--- config.mk ---
export PLATFORM = ihp-sg13g2
export DESIGN_NAME = decoder_select_seq
export DESIGN_NICKNAME = d
export VERILOG_FILES = /design/src/rtl/decoder_seq_pkg.sv /design/src/rtl/dwell_counter.sv /design/src/rtl/decoder_select_seq.sv
export SDC_FILE = /design/constraint.sdc
export NUM_CORES = 1
export LEC_CHECK = 0
export BUFFER_PORTS_ARGS = -buffer_cell sg13g2_buf_2
export CAP_MARGIN = 10
export CORE_AREA = 18 18 81 84
export DETAILED_ROUTE_END_ITERATION = 10
export DIE_AREA = 0 0 99 102
export PLACE_DENSITY_LB_ADDON = 0.12
export SETUP_SLACK_MARGIN = 0.5
export SYNTH_ARGS = -nofsm -noshare
export SYNTH_HDL_FRONTEND = slang
export SYNTH_SLANG_ARGS = --single-unit
--- constraint.sdc ---
create_clock -name clk -period 1.2 [get_ports clk]
set_clock_uncertainty 0.15 [all_clocks]
set_input_delay 0.12 -clock clk [delete_from_list [all_inputs] [get_ports clk]]
set_output_delay 0.12 -clock clk [all_outputs]
set_load 0.02 [all_outputs]
--- src/rtl/decoder_seq_pkg.sv ---
// Shared types and helpers for the decoder select sequencer.
package decoder_seq_pkg;

  typedef enum logic [1:0] {StIdle, StDrive, StDone} state_e;

  localparam int unsigned CODE_W    = 2;
  localparam int unsigned ERR_CNT_W = 3;

  function automatic logic [3:0] onehot4(input logic [CODE_W-1:0] code);
    onehot4 = 4'b0001 << code;
  endfunction

endpackage

--- src/rtl/dwell_counter.sv ---
// 8-bit dwell counter; terminal flags the last cycle of a code's dwell.
module dwell_counter #(
  parameter int unsigned DWELL = 10
) (
  input  logic clk,
  input  logic rst_n,
  input  logic clr,
  input  logic en,
  output logic terminal
);

  localparam logic [7:0] Last = 8'(DWELL - 1);

  logic [7:0] count_q, count_d;

  always_comb begin
    count_d = count_q;
    if (clr) begin
      count_d = '0;
    end else if (en) begin
      count_d = count_q + 8'd1;
    end
  end

  always_ff @(posedge clk) begin
    if (!rst_n) begin
      count_q <= '0;
    end else begin
      count_q <= count_d;
    end
  end

  assign terminal = (count_q == Last);

endmodule

--- src/rtl/decoder_select_seq.sv ---
// Walks the 2-to-4 decoder selects through 00..11 with a programmable dwell.
// Optional output checker enabled by defining DEC_CHECK_EN.
module decoder_select_seq
  import decoder_seq_pkg::*;
#(
  parameter int unsigned DWELL = 10,
  parameter bit          LOOP  = 1'b0
) (
  input  logic                 clk,
  input  logic                 rst_n,
  input  logic                 start,
  input  logic                 stop,
  output logic                 a0,
  output logic                 a1,
  output logic                 valid,
  output logic                 busy,
  output logic                 done
`ifdef DEC_CHECK_EN
  ,
  input  logic                 y0,
  input  logic                 y1,
  input  logic                 y2,
  input  logic                 y3,
  output logic                 err,
  output logic [ERR_CNT_W-1:0] err_cnt
`endif
);

  state_e              state_q, state_d;
  logic [CODE_W-1:0]   code_q, code_d;
  logic                cnt_clr, cnt_en, terminal;

  dwell_counter #(
    .DWELL (DWELL)
  ) u_dwell (
    .clk      (clk),
    .rst_n    (rst_n),
    .clr      (cnt_clr),
    .en       (cnt_en),
    .terminal (terminal)
  );

  // Counter is held clear outside DRIVE so every sequence starts at count 0.
  always_comb begin
    state_d = state_q;
    code_d  = code_q;
    cnt_en  = 1'b0;
    cnt_clr = 1'b1;
    unique case (state_q)
      StIdle: begin
        code_d = '0;
        if (start && !stop) begin
          state_d = StDrive;
        end
      end
      StDrive: begin
        cnt_en  = 1'b1;
        cnt_clr = 1'b0;
        if (stop) begin
          state_d = StIdle;
          code_d  = '0;
          cnt_clr = 1'b1;
        end else if (terminal) begin
          cnt_clr = 1'b1;
          if (code_q != '1) begin
            code_d = code_q + 1'b1;
          end else if (LOOP) begin
            code_d = '0;
          end else begin
            state_d = StDone;
            code_d  = '0;
          end
        end
      end
      StDone: begin
        code_d  = '0;
        state_d = StIdle;
      end
      default: begin
        code_d  = '0;
        state_d = StIdle;
      end
    endcase
  end

  always_ff @(posedge clk) begin
    if (!rst_n) begin
      state_q <= StIdle;
      code_q  <= '0;
    end else begin
      state_q <= state_d;
      code_q  <= code_d;
    end
  end

  // code_q is forced to 00 outside DRIVE, so the selects come straight off it.
  assign a0    = code_q[0];
  assign a1    = code_q[1];
  assign valid = (state_q == StDrive);
  assign busy  = (state_q == StDrive);
  assign done  = (state_q == StDone);

`ifdef DEC_CHECK_EN
  logic                 err_q;
  logic [ERR_CNT_W-1:0] err_cnt_q;
  logic                 seq_start, sample, mismatch;

  assign seq_start = (state_q == StIdle) && start && !stop;
  assign sample    = (state_q == StDrive) && terminal;
  assign mismatch  = ({y3, y2, y1, y0} != onehot4(code_q));

  always_ff @(posedge clk) begin
    if (!rst_n) begin
      err_q     <= 1'b0;
      err_cnt_q <= '0;
    end else if (seq_start) begin
      err_q     <= 1'b0;
      err_cnt_q <= '0;
    end else if (sample && mismatch) begin
      err_q <= 1'b1;
      if (err_cnt_q != '1) begin
        err_cnt_q <= err_cnt_q + 1'b1;
      end
    end
  end

  assign err     = err_q;
  assign err_cnt = err_cnt_q;
`endif

endmodule

Word-level counts from Yosys, hierarchy flattened. Index checks and enable logic that the tools add are counted.

$add $sub $neg: 2. Equality and inequality tests: 7. Mux-type cells: 10. Bitwise logic cells: 2. Reduce and logical (&&, ||, !) cells: 6.

Operators with widths (count): two-way mux 2 bit (5); adder 8 x 1 -> 8 bit, second input constant (1); equality test 8 x 4 -> 1 bit, second input constant (1); two-way mux 1 bit (4); != test 2 bit, second input constant (2); one-hot mux 2 bit (2 select lines) (1); != test 3 x 2 -> 1 bit, second input constant (1); != test 3 bit, second input constant (1); AND reduction 3 bit (1); OR reduction 3 bit (1); adder 2 x 1 -> 2 bit, second input constant (1); equality test 2 x 1 -> 1 bit, second input constant (1); equality test 2 bit, second input constant (1); zero test 2 bit (1); inverter 1 bit (2); OR reduction 2 bit (1); logical AND 1 bit (1); zero test 1 bit (1).

Register bits: 12. Output and inout bits: 5. Word-level logic and storage cells: 30.

Longest topological paths before layout. Gate-level depths: netlist of run 1.

Depth after elaboration: 5. Depth in mapped cells: 4. Depth with buffers taken out: 4.

Cells and area by module. A second synthesis of run 1 with hierarchy kept.

Cells, all modules: 66. Area total of the unflattened synthesis: 1135.8 µm².

Modules (own cells, without submodules): dwell_counter (times used 1, cells an instance 44, area each 767.5 µm², seq. area each 391.9 µm²); decoder_select_seq (times used 1, cells an instance 22, area each 368.3 µm², seq. area each 196.0 µm²).

Worst setup path after synthesis of run 1. OpenSTA, ideal clock, no wires.

Path type: flip-flop to flip-flop. Start point: register state_q[0]. End point: register u_dwell.count_q[7]. Library setup time: 128 ps. Arrival: 858 ps. Path slack: 64 ps. Cell stages (with the launch flop): 5. Buffers on the path: 0. Cells stage by stage: dfrbpq_1 -> nor2b_2 -> nand4_1 -> or3_1 -> a21oi_1.

Longest elaborated chain between the ends: 3. Elaborated cells between the ends (all ways): 4.

Ends and longest elaborated chain: from (decl) (line decoder_select_seq.sv:29) `state_e state_q, state_d;`; from (signal assigned) (line decoder_select_seq.sv:88) `state_q <= StIdle;`; from (signal assigned) (line decoder_select_seq.sv:91) `state_q <= state_d;`; equality test 2 x 1 -> 1 bit (*); via busy (line decoder_select_seq.sv:16) `output logic busy,`; two-way mux 1 bit (line decoder_select_seq.sv:49) `unique case (state_q)`; OR reduction 2 bit (no line); to (signal assigned) (line dwell_counter.sv:29) `count_q <= count_d;`; to (decl) (line dwell_counter.sv:14) `logic [7:0] count_q, count_d;`.

The timed path passes the listed nets; every way through them passes the cells marked *. A chain may end at the register's enable or synchronous reset.

Worst setup path in the final report of run 1.
Start point: register u_dwell.count_q[2]. End point: register u_dwell.count_q[7].

Longest elaborated chain between the ends: 5. Elaborated cells between the ends (all ways): 6.

Ends and longest elaborated chain: equality test 8 x 4 -> 1 bit (line dwell_counter.sv:33) `assign terminal = (count_q == Last);`; two-way mux 1 bit (line decoder_select_seq.sv:63) `end else if (terminal) begin`; two-way mux 1 bit (line decoder_select_seq.sv:59) `if (stop) begin`; two-way mux 1 bit (line decoder_select_seq.sv:49); OR reduction 2 bit (no line).

Parallel ways exist; a longest one is shown, timed or not.

==> impl_metrics.env, run 1 <==
export IMPL_cts_sinks=12
export IMPL_grt_use_total=0.0276
export IMPL_pwr_share_seq=0.767
export IMPL_fin_crit_sh=0.878
export IMPL_stdcell_area_um2=1490
export IMPL_antenna_cells=0
export IMPL_place_area_um2=1240
export IMPL_core_rowCount=17
export IMPL_route_detailed_vias_per_inst=4.75
export IMPL_crit_type="register to register"
export IMPL_synth_comb_area_leader="simple AND/OR/NAND/NOR gates"
export IMPL_switchingPower_mw=0.0975
export IMPL_netlist_top_cells_area="sg13g2_dfrbpq_1 55%, sg13g2_nor2_1 8.8%, sg13g2_xor2_1 6.8%"
export IMPL_die_area_um2=10100
export IMPL_metal2_length_um=984
export IMPL_number_of_antenna_violations_at_the_first_check_in_global_routing=0
export IMPL_routability_congestion=0.510
export IMPL_route_metal3_wl_um=806
export IMPL_cts_inserted_buffers=3
export IMPL_fp_coreArea_um2=4010
export IMPL_grt_ovfl_total=0
export IMPL_start_kind="register"
export IMPL_finalMaxSlewViolations=0
export IMPL_max_cap_violations=0
export IMPL_share_of_yosys_cell_area_claimed_by_the_top_area_cell_type=0.551
export IMPL_netlist_cell_type_count=21
export IMPL_swShare=0.138
export IMPL_run_status="complete, no violations"
export IMPL_wire_per_inst_um=17.7
export IMPL_post_synth_cell_area_avg_um2=17.2
export IMPL_seq_area_frac_synth=0.551
export IMPL_peakVddDrop_mv=2.68
export IMPL_via_count_of_the_first_global_routing_pass=523
export IMPL_hold_buffers=0
export IMPL_chipWidth_um=99
export IMPL_share_clk_of_total_power=0.185
export IMPL_final_net_count=107
export IMPL_synth_compound_gate_area_share=0.0340
export IMPL_syn_to_final_growth_pct=40.0
export IMPL_worst_setup_hold_path_clk_slew_ns=0.07
export IMPL_place_worst_setup_slack_ns=0.0877
export IMPL_cellPowerDensity_nw_per_um2=472
export IMPL_synth_xor_xnor_area_share=0.0952
export IMPL_clockBufferDepth=2
export IMPL_clk_root_buffer_cell="sg13g2_buf_2"
export IMPL_hold_viol_final=0
export IMPL_simple_gate_portion_of_the_synthesized_area=0.274
export IMPL_min_delay_path_class="input pin to register"
export IMPL_cts_tree="done"
export IMPL_place_hpwl_um=1260
export IMPL_post_synth_inst_count=62
export IMPL_critPathRequiredTime_ns=1.11
export IMPL_taps=0
export IMPL_via_count=480
export IMPL_die_y_um=102
export IMPL_drc=0
export IMPL_rsz0062_at_grt="yes"
export IMPL_worstSkewPairLatency_ns=0.17
export IMPL_finalWorstPathRequiredPeriod_ns=1.05
export IMPL_finalCoreUtilization=0.372
export IMPL_final_antenna_net_count=0
export IMPL_ctsHtreeMaxLevel=1
export IMPL_pin_count_of_the_biggest_net_entering_global_routing=8
export IMPL_synth_ff_latch_count=12
export IMPL_finalSetupViolCount=0
export IMPL_detailroute_wirelength_metal4_um=0
export IMPL_max_slew_margin_rel=0.941
export IMPL_detailedRoute_firstIterationViolations=16
export IMPL_syn_cell_area_um2=1070
export IMPL_floorplan_initialDensity=0.266
export IMPL_timing_critical_path_to_type="register"
export IMPL_synthDominantAreaCellType="sg13g2_dfrbpq_1"
export IMPL_tightest_slew_ns=0.149
export IMPL_drv_fanout=0
export IMPL_synthMuxAreaShare=0.0170
export IMPL_ios=9
export IMPL_layout_cell_share_with_drive_strength_beyond_1=0.327
export IMPL_grt_pass1_wl_um=2920
export IMPL_static_leakage_power_nw=162
export IMPL_max_clock_freq_ghz=0.949
export IMPL_timing_critical_path_fanout_max=3
export IMPL_comb_power_share=0.048
export IMPL_detailedRoute_firstPassIterationCount=3
export IMPL_synth_warning_count=1
export IMPL_setup_total_negative_slack_ns=0
export IMPL_drt_total_wl_um=1790
export IMPL_worst_slack_ns=0.147
export IMPL_worst_endpoint_arrival_ns=0.96
export IMPL_total_internal_power_mw=0.608
export IMPL_portBuffers=8
Yosys cell counts:
library cell	count
sg13g2_tiehi	1
sg13g2_a21oi_1	2
sg13g2_mux2_1	1
sg13g2_nand4_1	3
sg13g2_xor2_1	5
sg13g2_nor2b_1	3
sg13g2_dfrbpq_1	12
sg13g2_and4_1	1
sg13g2_nand3_1	2
sg13g2_nand3b_1	1
sg13g2_xnor2_1	2
sg13g2_or3_1	1
sg13g2_nor2_1	13
sg13g2_nand2b_1	1
sg13g2_o21ai_1	2
sg13g2_nand2_1	3
sg13g2_and2_1	3
sg13g2_buf_1	1
sg13g2_inv_1	3
sg13g2_nor2b_2	1
sg13g2_nor3_1	1
critical path, cell delays in order, from the launching register on:
cell	delay (ns)
sg13g2_dfrbpq_2	0.21
sg13g2_and4_1	0.17
sg13g2_nand4_1	0.14
sg13g2_buf_2	0.12
sg13g2_o21ai_1	0.08
sg13g2_a21oi_1	0.07
metrics by stage:
step	power [mW]	hold WS, ns	std cells
finish	0.705	0.00379	101
floorplan	0.564	0.0865	73
detailed placement	0.572	0.133	83
CTS	0.702	0.000508	96
global route	0.731	-0.00471	101
global placement	0.572	0.130	83
final timing paths:
kind	start	endpoint	slack [ns]	depth (start not counted)
max	u_dwell.count_q[2]	u_dwell.count_q[7]	0.15	5
min	start	state_q[0]	0.004	3
max reg2reg	u_dwell.count_q[2]	u_dwell.count_q[7]	0.15	5
min reg2reg	u_dwell.count_q[7]	u_dwell.count_q[7]	0.20	2
power groups by stage:
stage	logic (mW)	registers (mW)	clock network, mW
2_1_floorplan	0.0131	0.551	0
3_3_place_gp	0.0209	0.551	0
3_5_place_dp	0.0209	0.551	0
4_1_cts	0.0249	0.540	0.138
5_1_grt	0.0372	0.538	0.155
6_report	0.0340	0.541	0.131
kinds of logic after synthesis:
kind of cell / Yosys count
AOI/OAI and AO/OA: 4
xor gates and xnor gates: 7
buffers and inverters: 4
DFF: 12
muxes: 1
other: 1
and+or+nand+nor: 33
area by class of cell:
| class | count | area (um^2) |
|---|---|---|
| Timing Repair Buffer | 26 | 287 |
| Fill cell | 272 | 2520 |
| Multi-Input combinational cell | 45 | 470 |
| Sequential cell | 12 | 606 |
| Inverter | 3 | 16.3 |
| Tie cell | 12 | 87.1 |
| Clock buffer | 3 | 27.2 |
placed cells by master (no fill, tap or decap), types with 3 or more instances in the layout:
cell type / netlist / layout
sg13g2_dfrbpq_2: 0 / 10
sg13g2_buf_2: 0 / 12
sg13g2_xor2_1: 5 / 5
sg13g2_buf_8: 0 / 5
sg13g2_and2_1: 3 / 3
sg13g2_nand4_1: 3 / 3
sg13g2_inv_1: 3 / 3
sg13g2_nor2_1: 13 / 11
sg13g2_buf_1: 1 / 12
sg13g2_tiehi: 1 / 12
layer usage:
layer,global-route usage,share of wire,vias to the layer above
Metal5,0,0,-
Metal4,0,0,0
Metal3,0.0479,0.45,0
Metal2,0.0639,0.55,199
Metal1,-,-,281
sequential cells by signal, indices dropped and copies added, names as in the netlist:
name,cells
code_q,2
state_q,2
u_dwell.count_q,8
timing repair:
action / CTS / global route
gates resized for setup: 9 / 11
endpoints found under the hold margin: 0 / 1
setup endpoints to repair: 17 / 17
setup buffers: 10 / 5
pin swaps: 5 / 8
No activity file was read; power rests on OpenSTA's default activity.
==> inputs of run 2 (changes only) <==
- BUFFER_PORTS_ARGS: -buffer_cell sg13g2_buf_2 -> default
- CORE_AREA: 18 18 81 84 -> 20 20 83 86
- DIE_AREA: 0 0 99 102 -> 0 0 103 106
- DONT_BUFFER_PORTS: default -> 1
==> run 2 against run 1 <==
  * The run now ends with negative hold slack unresolved
  * Routed wire length is 4.4% higher
  * Sequential share of layout area up 1.1 points
  * Maximum frequency is 0.79% lower
  * Worst setup slack lost 0.0084 ns
  * Critical path type unchanged
  * Largest power group unchanged
  * Highest routed layer unchanged
==> impl_metrics.env, run 2 (synthesized netlist as in run 1, its figures left out) <==
export IMPL_run_status="finished, violations left"
export IMPL_failing_checks="negative hold slack"
export IMPL_switchingPower_mw=0.103
export IMPL_die_y_um=106
export IMPL_start_kind="register"
export IMPL_clk_root_buffer_cell="sg13g2_buf_2"
export IMPL_grt_ovfl_total=0
export IMPL_cts_tree="done"
export IMPL_stdcell_area_um2=1450
export IMPL_antenna_cells=0
export IMPL_wire_per_inst_um=19.7
export IMPL_reg_top3="u_dwell.count_q x8, code_q x2, state_q x2"
export IMPL_routability_congestion=0.460
export IMPL_cellPowerDensity_nw_per_um2=490
export IMPL_drt_total_wl_um=1870
export IMPL_setup_total_negative_slack_ns=0
export IMPL_peakVddDrop_mv=1.62
export IMPL_drv_fanout=0
export IMPL_share_clk_of_total_power=0.191
export IMPL_syn_to_final_growth_pct=35.9
export IMPL_detailedRoute_firstPassIterationCount=3
export IMPL_clockBufferDepth=2
export IMPL_detailroute_wirelength_metal4_um=0
export IMPL_ios=9
export IMPL_crit_type="register to register"
export IMPL_most_common_layout_cells="12 x sg13g2_tiehi, 12 x sg13g2_buf_1, 9 x sg13g2_nor2_1, 9 x sg13g2_dfrbpq_2, 8 x sg13g2_buf_2"
export IMPL_comb_power_share=0.049
export IMPL_taps=0
export IMPL_fp_coreArea_um2=3770
export IMPL_via_count_of_the_first_global_routing_pass=505
export IMPL_pin_count_of_the_biggest_net_entering_global_routing=8
export IMPL_core_rowCount=16
export IMPL_max_cap_violations=0
export IMPL_critPathRequiredTime_ns=1.12
export IMPL_layout_cell_share_with_drive_strength_beyond_1=0.326
export IMPL_min_delay_path_class="input pin to register"
export IMPL_final_net_count=101
export IMPL_worst_slack_ns=0.138
export IMPL_portBuffers=0
export IMPL_finalWorstPathRequiredPeriod_ns=1.06
export IMPL_worst_endpoint_arrival_ns=0.98
export IMPL_pwr_share_seq=0.761
export IMPL_finalMaxSlewViolations=0
export IMPL_route_detailed_vias_per_inst=4.82
export IMPL_ctsHtreeMaxLevel=1
export IMPL_chipWidth_um=103
export IMPL_finish_cell_count_without_fillers=95
export IMPL_top_register="u_dwell.count_q"
export IMPL_die_area_um2=10900
export IMPL_grt_use_total=0.0261
export IMPL_drc=0
export IMPL_place_area_um2=1190
export IMPL_max_slew_margin_rel=0.942
export IMPL_swShare=0.145
export IMPL_detailedRoute_firstIterationViolations=20
export IMPL_static_leakage_power_nw=148
export IMPL_place_hpwl_um=1310
export IMPL_place_worst_setup_slack_ns=0.100
export IMPL_worst_setup_hold_path_clk_slew_ns=0.08
export IMPL_cts_inserted_buffers=3
export IMPL_largest_register_ffs=8
export IMPL_final_antenna_net_count=0
export IMPL_hold_viol_final=1
export IMPL_route_metal3_wl_um=784
export IMPL_max_clock_freq_ghz=0.942
export IMPL_finalSetupViolCount=0
export IMPL_number_of_antenna_violations_at_the_first_check_in_global_routing=0
export IMPL_via_count=458
export IMPL_cts_sinks=12
export IMPL_metal2_length_um=1090
export IMPL_finalCoreUtilization=0.384
export IMPL_timing_critical_path_to_type="register"
export IMPL_power_mw=0.710
export IMPL_rsz0062_at_grt="yes"
export IMPL_whs_ns=-0.0515
export IMPL_floorplan_initialDensity=0.283
export IMPL_post_place_cells=78
export IMPL_tightest_slew_ns=0.145
export IMPL_grt_pass1_wl_um=3060
export IMPL_total_internal_power_mw=0.607
export IMPL_fin_crit_sh=0.885
export IMPL_topRoutingLayerUsed="Metal3"
export IMPL_worstSkewPairLatency_ns=0.17
export IMPL_timing_critical_path_fanout_max=4
run 2: final timing paths:
check / from / end / slack, ns / cells past startpoint
max: u_dwell.count_q[0] / code_q[1] / 0.14 / 5
min: start / state_q[0] / -0.05 / 2
max reg2reg: u_dwell.count_q[0] / code_q[1] / 0.14 / 5
min reg2reg: u_dwell.count_q[7] / u_dwell.count_q[7] / 0.18 / 2
run 2: power groups by stage:
| stage | logic [mW] | clock network, mW | registers (mW) |
|---|---|---|---|
| after floorplan | 0.0131 | 0 | 0.551 |
| after global placement | 0.0162 | 0 | 0.551 |
| after detailed placement | 0.0163 | 0 | 0.551 |
| after CTS | 0.0235 | 0.144 | 0.539 |
| after global routing | 0.0378 | 0.161 | 0.538 |
| final | 0.0346 | 0.135 | 0.540 |
run 2: worst max-delay path, cell delays in order, from the launching register on:
cell and delay [ns]:
sg13g2_dfrbpq_2 0.21, sg13g2_nor2b_2 0.10, sg13g2_nand4_1 0.15, sg13g2_buf_1 0.11, sg13g2_nor2_2 0.08, sg13g2_mux2_1 0.17
run 2: cell type report:
cell class / count / area, um^2
fillers: 259 / 2320
flip-flops and latches: 12 / 604
multi-input cells: 45 / 490
repair buffers: 20 / 225
tie cells: 12 / 87.1
clock buffers: 3 / 27.2
inverters: 3 / 16.3
run 2: layer usage:
metal	global-route usage	vias up
Metal2	0.0657	191
Metal3	0.0421	0
Metal1	-	267
Metal4	0	0
Metal5	0	-
run 2: repair_timing:
action / 4_1_cts / 5_1_grt
pin swaps: 10 / 5
endpoints found under the setup margin: 17 / 17
resized for setup: 18 / 9
hold endpoints to repair: 2 / 2
setup buffers: 8 / 6
==> inputs of run 3 (changes only) <==
- clock period: 1.2 -> 1.05 ns (I/O delays scaled with it)
==> run 3 against run 2 <==
  * The run still ends with negative hold slack unresolved
  * Hold slack got worse by 0.016 ns
  * Die area did not move
  * Utilization fell by 1.2 points
  * Global-route usage fell by 0.21 points
  * Combinational power fell by 19%
  * Critical path type unchanged
  * Critical endpoint is now u_dwell.count_q[7]
  * Largest cell class unchanged
  * Largest power group unchanged
==> impl_metrics.env, run 3 (synthesized netlist as in run 1, its figures left out) <==
export IMPL_finalMaxSlewViolations=0
export IMPL_fin_crit_sh=0.969
export IMPL_largest_register_ffs=8
export IMPL_cellPowerDensity_nw_per_um2=566
export IMPL_final_net_count=102
export IMPL_ctsHtreeMaxLevel=1
export IMPL_worst_setup_path_startpoint="u_dwell.count_q[3]"
export IMPL_grt_use_total=0.0240
export IMPL_crit_slowest_cell="sg13g2_dfrbpq_2"
export IMPL_start_kind="register"
export IMPL_worstSkewPairLatency_ns=0.17
export IMPL_clockBufferDepth=2
export IMPL_critPathRequiredTime_ns=0.96
export IMPL_tightest_slew_ns=0.180
export IMPL_detailedRoute_firstIterationViolations=16
export IMPL_crit_type="register to register"
export IMPL_drc=0
export IMPL_number_of_antenna_violations_at_the_first_check_in_global_routing=0
export IMPL_comb_power_share=0.035
export IMPL_die_y_um=106
export IMPL_wire_per_inst_um=17.6
export IMPL_core_rowCount=16
export IMPL_min_delay_path_class="input pin to register"
export IMPL_cts_tree="done"
export IMPL_syn_to_final_growth_pct=31.8
export IMPL_pwr_share_seq=0.776
export IMPL_floorplan_initialDensity=0.283
export IMPL_portBuffers=0
export IMPL_drt_total_wl_um=1690
export IMPL_run_status="finished, violations left"
export IMPL_grt_ovfl_total=0
export IMPL_worst_setup_hold_path_clk_slew_ns=0.07
export IMPL_whs_ns=-0.0677
export IMPL_path_cells="and4_1, nand4_1, buf_1, o21ai_1, a21oi_1"
export IMPL_path_delay_family="simple AND/OR/NAND/NOR gates"
export IMPL_ios=9
export IMPL_via_count=467
export IMPL_most_common_layout_cells="12 x sg13g2_tiehi, 12 x sg13g2_buf_1, 10 x sg13g2_nor2_1, 10 x sg13g2_buf_2, 8 x sg13g2_dfrbpq_2"
export IMPL_switchingPower_mw=0.110
export IMPL_setup_total_negative_slack_ns=0
export IMPL_drv_fanout=0
export IMPL_place_hpwl_um=1310
export IMPL_max_cap_violations=0
export IMPL_timing_critical_path_to_type="register"
export IMPL_min_from="start"
export IMPL_die_area_um2=10900
export IMPL_path_buf_inv=1
export IMPL_nFillCells=249
export IMPL_cts_inserted_buffers=3
export IMPL_layout_cell_share_with_drive_strength_beyond_1=0.292
export IMPL_swShare=0.138
export IMPL_reg_top3="u_dwell.count_q x8, code_q x2, state_q x2"
export IMPL_pin_count_of_the_biggest_net_entering_global_routing=8
export IMPL_route_detailed_vias_per_inst=4.86
export IMPL_detailedRoute_firstPassIterationCount=4
export IMPL_cts_sinks=12
export IMPL_r2r_start="u_dwell.count_q[3]"
export IMPL_finalWorstPathRequiredPeriod_ns=1.02
export IMPL_taps=0
export IMPL_worst_endpoint_arrival_ns=0.92
export IMPL_chipWidth_um=103
export IMPL_routability_congestion=0.468
export IMPL_final_antenna_net_count=0
export IMPL_clk_root_buffer_cell="sg13g2_buf_2"
export IMPL_hold_viol_final=3
export IMPL_finalSetupViolCount=0
export IMPL_rsz0062_at_grt="yes"
export IMPL_slowest_delay_ns=0.21
export IMPL_antenna_cells=0
export IMPL_failing_checks="negative hold slack"
export IMPL_share_clk_of_total_power=0.188
export IMPL_total_internal_power_mw=0.686
export IMPL_fp_coreArea_um2=3770
export IMPL_top_register="u_dwell.count_q"
export IMPL_peakVddDrop_mv=2.52
export IMPL_max_clock_freq_ghz=0.982
export IMPL_via_count_of_the_first_global_routing_pass=487
export IMPL_max_slew_margin_rel=0.928
export IMPL_timing_critical_path_fanout_max=3
export IMPL_static_leakage_power_nw=152
export IMPL_grt_pass1_wl_um=2730
## run 3: final timing paths
kind	to	slack, ns	depth (start not counted)
worst max register to register	u_dwell.count_q[7]	0.03	5
worst max-delay path	u_dwell.count_q[7]	0.03	5
worst min-delay path	state_q[0]	-0.07	2
worst min register to register	u_dwell.count_q[7]	0.17	2
## run 3: power groups by stage
stage          logic, mW  clock network [mW]  registers, mW
6_report          0.0281               0.150          0.618
3_5_place_dp      0.0195                   0          0.630
5_1_grt           0.0321               0.178          0.615
2_1_floorplan     0.0150                   0          0.630
3_3_place_gp      0.0198                   0          0.630
4_1_cts           0.0266               0.161          0.616
## run 3: area by class of cell
| type | count | area, um^2 | share of cell area |
|---|---|---|---|
| Sequential cell | 12 | 602 | 0.428 |
| Multi-Input combinational cell | 45 | 475 | 0.338 |
| Timing Repair Buffer | 21 | 198 | 0.141 |
| Tie cell | 12 | 87.1 | 0.0619 |
| Clock buffer | 3 | 27.2 | 0.0194 |
| Inverter | 3 | 16.3 | 0.0116 |
## run 3: worst reg2reg max path, stage delays in order (launching register included)
cell	delay, ns
sg13g2_dfrbpq_2	0.21
sg13g2_and4_1	0.17
sg13g2_nand4_1	0.11
sg13g2_buf_1	0.11
sg13g2_o21ai_1	0.09
sg13g2_a21oi_1	0.06
## run 3: metal layers
layer	vias up	wire, um	global-route usage
Metal1	267	-	-
Metal2	194	896	0.0566
Metal3	6	773	0.0415
Metal4	0	15	0
Metal5	-	0	0
## run 3: timing repair
action                                  CTS  global route
resized for setup                        17             2
endpoints found under the setup margin   17            17
setup buffers                             3             3
endpoints found under the hold margin     3             2
pin swaps                                11             1
## run 3: metrics by stage
step	util	power (mW)	setup WS, ns	cell area [um^2]	cells
global placement	0.335	0.650	-0.00142	1260	87
detailed placement	0.335	0.649	0.00996	1260	87
global route	0.373	0.825	-0.0535	1410	96
finish	0.373	0.796	0.0320	1410	96
CTS	0.362	0.804	0.0248	1360	93
floorplan	-	0.645	-0.0619	1160	73
